$ cat config.mk
export PLATFORM = ihp-sg13g2
export DESIGN_NAME = siso_shift_sched
export DESIGN_NICKNAME = d
export VERILOG_FILES = /design/src/rtl/siso_shift_sched.sv
export SDC_FILE = /design/constraint.sdc
export NUM_CORES = 1
export LEC_CHECK = 0
export BUFFER_PORTS_ARGS = -buffer_cell sg13g2_buf_4
export CAP_MARGIN = 20
export CORE_AREA = 18 18 86 89
export CTS_BUF_LIST = sg13g2_buf_16
export CTS_CLUSTER_DIAMETER = 40
export CTS_CLUSTER_SIZE = 5
export DETAILED_ROUTE_END_ITERATION = 10
export DIE_AREA = 0 0 104 107
export GPL_ROUTABILITY_DRIVEN = 1
export PLACE_DENSITY = 0.77
export SLEW_MARGIN = 40
export SYNTH_ARGS = -nofsm -noshare
export SYNTH_HDL_FRONTEND = slang
export SYNTH_SLANG_ARGS = --single-unit
$ cat constraint.sdc
create_clock -name clk -period 1 [get_ports clk]
set_clock_uncertainty 0.15 [all_clocks]
set_input_delay 0.1 -clock clk [delete_from_list [all_inputs] [get_ports clk]]
set_output_delay 0.1 -clock clk [all_outputs]
set_load 0.01 [all_outputs]
$ cat src/rtl/siso_shift_sched.sv
// Round-robin scheduler that feeds one SISO shift chain from two requesters.
// Words go out LSB-first in bursts of SHIFT_CYC shift cycles separated by HOLD_CYC holds.
module siso_shift_sched #(
    parameter int WIDTH     = 8,
    parameter int SHIFT_CYC = 2,
    parameter int HOLD_CYC  = 2
) (
    input  logic             clk,
    input  logic             rst,
    input  logic [1:0]       req,
    input  logic [WIDTH-1:0] data0,
    input  logic [WIDTH-1:0] data1,
    output logic [1:0]       gnt,
    output logic             busy,
    output logic             shift_en,
    output logic             sdo,
    output logic             done
);

    localparam logic [1:0] S_IDLE  = 2'd0;
    localparam logic [1:0] S_SHIFT = 2'd1;
    localparam logic [1:0] S_HOLD  = 2'd2;
    localparam logic [1:0] S_DONE  = 2'd3;

    localparam int BW = $clog2(WIDTH + 1);
    localparam int SW = $clog2(SHIFT_CYC + 1);
    localparam int HW = (HOLD_CYC > 1) ? $clog2(HOLD_CYC) : 1;

    localparam logic [BW-1:0] BIT_LAST   = BW'(WIDTH);
    localparam logic [SW-1:0] BURST_LAST = SW'(SHIFT_CYC);
    localparam logic [HW-1:0] HOLD_LAST  = HW'((HOLD_CYC > 0) ? HOLD_CYC - 1 : 0);

    logic [1:0]       state_r, state_s;
    logic [1:0]       gnt_r, gnt_s;
    logic             busy_r, busy_s;
    logic             shift_en_r, shift_en_s;
    logic             sdo_r, sdo_s;
    logic             done_r, done_s;
    logic             ptr_r, ptr_s;
    logic [WIDTH-1:0] sreg_r, sreg_s;
    logic [BW-1:0]    bit_cnt_r, bit_cnt_s;
    logic [SW-1:0]    burst_cnt_r, burst_cnt_s;
    logic [HW-1:0]    hold_cnt_r, hold_cnt_s;

    logic             win_s;
    logic [WIDTH-1:0] word_s;
    logic [WIDTH-1:0] shifted_s;
    logic [BW-1:0]    bit_inc_s;
    logic [SW-1:0]    burst_inc_s;

    // Next-state and next-output computation for the transfer sequencer.
    always_comb begin
        state_s     = state_r;
        gnt_s       = gnt_r;
        busy_s      = busy_r;
        shift_en_s  = shift_en_r;
        sdo_s       = sdo_r;
        done_s      = 1'b0;
        ptr_s       = ptr_r;
        sreg_s      = sreg_r;
        bit_cnt_s   = bit_cnt_r;
        burst_cnt_s = burst_cnt_r;
        hold_cnt_s  = hold_cnt_r;

        // Both requesting: the pointer decides; otherwise the lone requester wins.
        win_s       = (req == 2'b11) ? ptr_r : req[1];
        word_s      = win_s ? data1 : data0;
        shifted_s   = sreg_r >> 1;
        bit_inc_s   = bit_cnt_r + BW'(1);
        burst_inc_s = burst_cnt_r + SW'(1);

        case (state_r)
            S_IDLE: begin
                if (req != 2'b00) begin
                    state_s     = S_SHIFT;
                    gnt_s       = win_s ? 2'b10 : 2'b01;
                    busy_s      = 1'b1;
                    shift_en_s  = 1'b1;
                    sreg_s      = word_s;
                    sdo_s       = word_s[0];
                    ptr_s       = ~win_s;
                    bit_cnt_s   = '0;
                    burst_cnt_s = '0;
                    hold_cnt_s  = '0;
                end else begin
                    state_s    = S_IDLE;
                    gnt_s      = 2'b00;
                    busy_s     = 1'b0;
                    shift_en_s = 1'b0;
                    sdo_s      = 1'b0;
                end
            end
            S_SHIFT: begin
                sreg_s    = shifted_s;
                bit_cnt_s = bit_inc_s;
                if (bit_inc_s == BIT_LAST) begin
                    state_s    = S_DONE;
                    shift_en_s = 1'b0;
                    sdo_s      = 1'b0;
                    done_s     = 1'b1;
                end else if (burst_inc_s == BURST_LAST) begin
                    burst_cnt_s = '0;
                    sdo_s       = shifted_s[0];
                    if (HOLD_CYC > 0) begin
                        state_s    = S_HOLD;
                        shift_en_s = 1'b0;
                        hold_cnt_s = '0;
                    end else begin
                        state_s    = S_SHIFT;
                        shift_en_s = 1'b1;
                    end
                end else begin
                    burst_cnt_s = burst_inc_s;
                    sdo_s       = shifted_s[0];
                end
            end
            S_HOLD: begin
                if (hold_cnt_r == HOLD_LAST) begin
                    state_s    = S_SHIFT;
                    shift_en_s = 1'b1;
                    hold_cnt_s = '0;
                end else begin
                    hold_cnt_s = hold_cnt_r + HW'(1);
                end
            end
            S_DONE: begin
                state_s    = S_IDLE;
                gnt_s      = 2'b00;
                busy_s     = 1'b0;
                shift_en_s = 1'b0;
                sdo_s      = 1'b0;
            end
            default: begin
                state_s    = S_IDLE;
                gnt_s      = 2'b00;
                busy_s     = 1'b0;
                shift_en_s = 1'b0;
                sdo_s      = 1'b0;
            end
        endcase
    end

    // State and registered outputs; reset aborts any transfer in flight.
    always_ff @(posedge clk or posedge rst) begin
        if (rst) begin
            state_r     <= S_IDLE;
            gnt_r       <= 2'b00;
            busy_r      <= 1'b0;
            shift_en_r  <= 1'b0;
            sdo_r       <= 1'b0;
            done_r      <= 1'b0;
            ptr_r       <= 1'b0;
            sreg_r      <= '0;
            bit_cnt_r   <= '0;
            burst_cnt_r <= '0;
            hold_cnt_r  <= '0;
        end else begin
            state_r     <= state_s;
            gnt_r       <= gnt_s;
            busy_r      <= busy_s;
            shift_en_r  <= shift_en_s;
            sdo_r       <= sdo_s;
            done_r      <= done_s;
            ptr_r       <= ptr_s;
            sreg_r      <= sreg_s;
            bit_cnt_r   <= bit_cnt_s;
            burst_cnt_r <= burst_cnt_s;
            hold_cnt_r  <= hold_cnt_s;
        end
    end

    assign gnt      = gnt_r;
    assign busy     = busy_r;
    assign shift_en = shift_en_r;
    assign sdo      = sdo_r;
    assign done     = done_r;

endmodule

Word level (Yosys, flattened, before mapping)
Index checks and enable logic that the tools add are counted.
Word-level totals
  register bits: 24
  logic and storage cells: 70
Operators by class
  $add $sub $neg: 3
  equality and inequality tests: 11
  multiplexer cells: 33
  bitwise logic cells: 1
  reductions and logical operators: 11
Operator list (number)
  $mux W2: 8
  $mux W8: 2
  $pmux W8 S2: 1
  $mux W1: 13
  $eq A2 B2 Y1 const B: 4
  $ne A2 B2 Y1 const B: 4
  $pmux W2 S2: 2
  $pmux W2 S4: 1
  $pmux W4 S2: 1
  $pmux W1 S3: 2
  $reduce_and A2 Y1: 3
  $reduce_bool A2 Y1: 3
  $reduce_bool A3 Y1: 2
  $add A4 B1 Y4 const B: 1
  $eq A4 B4 Y1 const B: 1
  $mux W4: 1
  $pmux W1 S4: 1
  $reduce_and A4 Y1: 1
  $ne A3 B3 Y1 const B: 1
  $reduce_and A3 Y1: 1
  $add A2 B1 Y2 const B: 1
  $eq A2 B1 Y1 const B: 1
  $logic_not A2 Y1: 1
  $pmux W1 S2: 1
  other kinds (2): 2

Longest topological paths before layout
  word-level depth: 5
  gate-level depth with buffers: 5

Worst setup path before layout
Ideal clock, no wire load.
  kind: flip-flop to flip-flop
  from: reg bit_cnt_r[1]
  to: reg shift_en_r, in the netlist shift_en
  arrival: 0.728 ns
  required time: 0.723 ns
  setup slack: -0.006 ns
  stages on the path, launching flop included: 6
  buffers on the path: 1
  period minus slack after synthesis: 1.006 ns
  path through: dfrbpq_1 > nand3_1 > or2_1 > buf_4 > a21o_1 > a22oi_1
Between the ends
  word-level cells in the longest chain between the ends: 4
Ends and longest elaborated chain
  from (decl): line 41  | logic [BW-1:0] bit_cnt_r, bit_cnt_s;
  from (signal assigned): line 166  | bit_cnt_r <= bit_cnt_s;
  $add A4 B1 Y4 *: line 69  | bit_inc_s = bit_cnt_r + BW'(1);
  $eq A4 B4 Y1 *: line 96  | if (bit_inc_s == BIT_LAST) begin
  $mux W1 or $ne A3 B3 Y1 (tied branches)
  $pmux W1 S4 or $reduce_and A2 Y1 (tied branches)
  to (signal assigned): line 161  | shift_en_r <= shift_en_s;
  to (decl): line 36  | logic shift_en_r, shift_en_s;
Every way passes the cells marked *; elsewhere a longest branch is shown, timed or not.
A chain may end at the register's enable or synchronous reset.

Worst setup path after layout
  from: reg state_r[0]
  to: reg sreg_r[2]
Between the ends
  word-level cells in the longest chain between the ends: 3
Ends and longest elaborated chain
  from (decl): line 33  | logic [1:0] state_r, state_s;
  from (signal assigned): line 158  | state_r <= state_s;
  $eq A2 B1 Y1 or $logic_not A2 Y1 (tied branches): line 72  | case (state_r)
  $reduce_bool A2 Y1 (no source line) or $ne A2 B2 Y1 (tied branches)
  $reduce_and A2 Y1 (no source line)
  to (signal assigned): line 165  | sreg_r <= sreg_s;
  to (decl): line 40  | logic [WIDTH-1:0] sreg_r, sreg_s;
Several ways; a longest one is shown, not always the timed one.

==> results.md <==
* Unrepaired setup endpoints after global routing: true
* Metal3 wire len at 1810 um
* Final worst-path cycle share at 99.9%
* Lkg Pwr at 131 nW
* WL final at 4390 um
* Synth Area per Inst at roughly 17 sq um
* Layout Cells excl Fill at 179
* CP peak stage delay at 190 ps
* Setup WS post-layout at approximately 1.1 ps
* Max-cap violations at 0
* CTS tree: built
* # port buffers at 25
* R2R Path End: sreg_r[2]$_DFFE_PP0P_
* Top Family by Delay on Critical Path: simple AND/OR/NAND/NOR gates
* Critical path's slowest cell: dfrbpq_2
* Hold Path Class: input port to flip-flop
* Pre-CTS WS at -32.3 ps
* XOR/XNOR share of the synthesized area at 0.671%
* Area grow syn2layout at 35.1%
* Yosys top cell by area: dfrbpq_1
* Fin crit period at 999 ps
* Die area at 0.0111 sq mm
* H-Tree Depth at 2
* Drt pass-1 iters at 4
* DR vias/cell at 6.19
* # IOs at 26
* Initial antenna violation count at 0
* R2r startpoint: state_r[0]$_DFFE_PP0P_
* Element type at the critical path end: flip-flop
* Num CTS Buffers at 5
* Post-route Metal2 wirelength at 2380 um
* Clk slew on worst S/H paths at 20 ps
* Clock sink count at 23
* Worst-path cell chain: nor3_2 > or2_1 > nor2_2 > a221oi_1
* Critical path peak fanout at 7
* Via count at between 1000 and 1500
* Status: finished, final reports clean
* Simple-gate portion of the synthesized area at 21.0%
* DR DRC count at 0
* Multi-input logic area at 960 sq um
* Largest cells by area after synthesis: dfrbpq_1 52%, o21ai_1 5.0%, a22oi_1 5.0%, a21oi_1 4.6%, and2_1 4.6%
* Die W at 104 um
* #FFs+latches synth at 23
* First-pass GRT wire length at 7010 um
* Std cell rows at 18
* Fmax at 1000 MHz
* Syn Inst Count at 130
* Dpl cell area at 0.00259 sq mm
* Pin count of the biggest net entering global routing at 9
* Share of post-route cells with drive strength above 1 at 30.7%
* Mux cell area share after synthesis at 0.839%
* Layout fillers at 222
* Starting Density at 47.0%
* Initial drt markers at 85
* Core area at 0.00460 sq mm
* Max Root-Sink Buffers at 2
* Post-DP HPWL at 3330 um
* WHS Path Cells at 3
* Vias in the first global route at 1096
* Pins over their fanout limit at 0
* Tapcells at 0
* Final Hold Viols at 0
* CP bufs+invs at 0
* Library cells used by synthesis at 24
* Skew-Pair Late Insertion Delay at 130 ps
* Synth Flop Type: dfrbpq_1
* Compound-Gate Fraction of Synth Area at 20.5%
* CTS Hold Bufs at 0
* Final instance area at 0.00292 sq mm
* Warning count from the yosys run at 1
* Sequential cell area at 0.00114 sq mm
* Post-Syn Area at around 0.0022 sq mm
* Hold Crit Start: req[0]
* # diodes at 0
* CP arrival at 830 ps
* Reg2Reg Setup Slack at about 1.1 ps
* Cell count after placement at approximately 170
* DRT antenna net count at 0
* GP Congestion at 0.550
* Die height at 107 um
* Gr ovfl total at 0
* WL Metal4 at 202 um
* Max-slew violation count at 0
* Final setup violation count at 0
* Most common cell in the netlist: dfrbpq_1
* Syn_nets at 150
* Final core utilization at a little under two thirds
* Cell Pwr Density at 1440 mW/mm^2
* WS Path Type: flip-flop to flip-flop
* GRT Util Overall at 5.90%
* Crit path from: state_r[0]$_DFFE_PP0P_
* Reg2reg path depth at 4
* Sink of the worst hold path: ptr_r$_DFFE_PP0P_
* Tightest Pin Transition at 142 ps
* Nets@finish at 200
* Largest family of logic cells by synthesized area: simple AND/OR/NAND/NOR gates
* Root Driver: buf_16
* Synth top cells by count: 23 x dfrbpq_1, 13 x nor2_1, 12 x o21ai_1
* Seq/Total Area, Yosys at 52.1%
* Yosys top cell area share at a little over half
* Peak VDD IR at ~0.012 V
* Required time of the critical path at 830 ps
* Slew HR at approximately 94%
* Startpoint types: flip-flop
* WL per Instance at between 20 and 25 um
==> worst reg2reg max path, delay by kind of cell, from the launching register on <==
kind / cells / stage delay [ps]
AOI/OAI and AO/OA: 1 / 170
DFF: 1 / 190
and+or+nand+nor: 3 / 330
==> per-layer routing <==
metal / GRT usage [%] / vias to the layer above / part of all wire, %
Metal5: 0 / - / 0
Metal4: 0 / 0 / 4.6
Metal3: 8.47 / 35 / 41
Metal2: 16.3 / 499 / 54
Metal1: - / 574 / -
==> placed cells by master (no fill, tap or decap), types with 5 or more instances in the layout <==
cell       n
buf_4     25
dfrbpq_1  18
buf_1     16
nor2_1    12
o21ai_1   12
a21oi_1   11
and2_1    10
a22oi_1   10
nor2b_1    7
buf_2      7
inv_1      6
a221oi_1   6
dfrbpq_2   5
buf_16     5
==> worst max-delay path by stage <==
stage	cells past startpoint	to
global placement	4	sreg_r[2]$_DFFE_PP0P_
global route	6	burst_cnt_r[1]$_DFFE_PP0P_
CTS	6	burst_cnt_r[1]$_DFFE_PP0P_
floorplan	5	shift_en$_DFFE_PP0P_
finish	4	sreg_r[2]$_DFFE_PP0P_
detailed placement	4	sreg_r[2]$_DFFE_PP0P_
==> final cells by class <==
type,instances,share of cell area (%)
Multi-Input combinational cell,96,32.9
Timing Repair Buffer,49,19.4
Clock buffer,5,7.76
Sequential cell,23,38.9
Inverter,5,0.932
Clock inverter,1,0.186
==> state kept, by name (all words and copies together) (netlist names) <==
name / flops
hold_cnt_r: 1
burst_cnt_r: 2
ptr_r: 1
sdo: 1
state_r: 2
shift_en: 1
done: 1
bit_cnt_r: 4
gnt: 2
sreg_r: 7
busy: 1
==> cells by family after synthesis <==
group	count (synthesis)
AOI/OAI and AO/OA	42
xor gates and xnor gates	1
buffers and inverters	11
DFF	23
muxes	1
and+or+nand+nor	52
==> per-stage QoR <==
stage / power (W) / setup TNS, ps / hold slack (ps)
after floorplan: 0.00269 / 0 / 66.9
after global placement: 0.00301 / 0 / 118
after detailed placement: 0.00306 / -92.9 / 115
after CTS: 0.00413 / 0 / 18.0
after global routing: 0.00442 / -310 / 29.1
final: 0.00419 / 0 / 24.4
==> power breakdown <==
part | switching, W | total [W] | internal (W)
clock | 0.000272 | 0.00100 | 0.000730
combinational | 0.000625 | 0.00124 | 0.000619
sequential | 0.000158 | 0.00195 | 0.00179
==> timing repair <==
action	CTS	global route
pin swaps	4	8
setup endpoints to repair	8	15
setup buffers	3	3
resized for setup	6	11
gates cloned	0	0
Power figures use the tool's default switching activity.
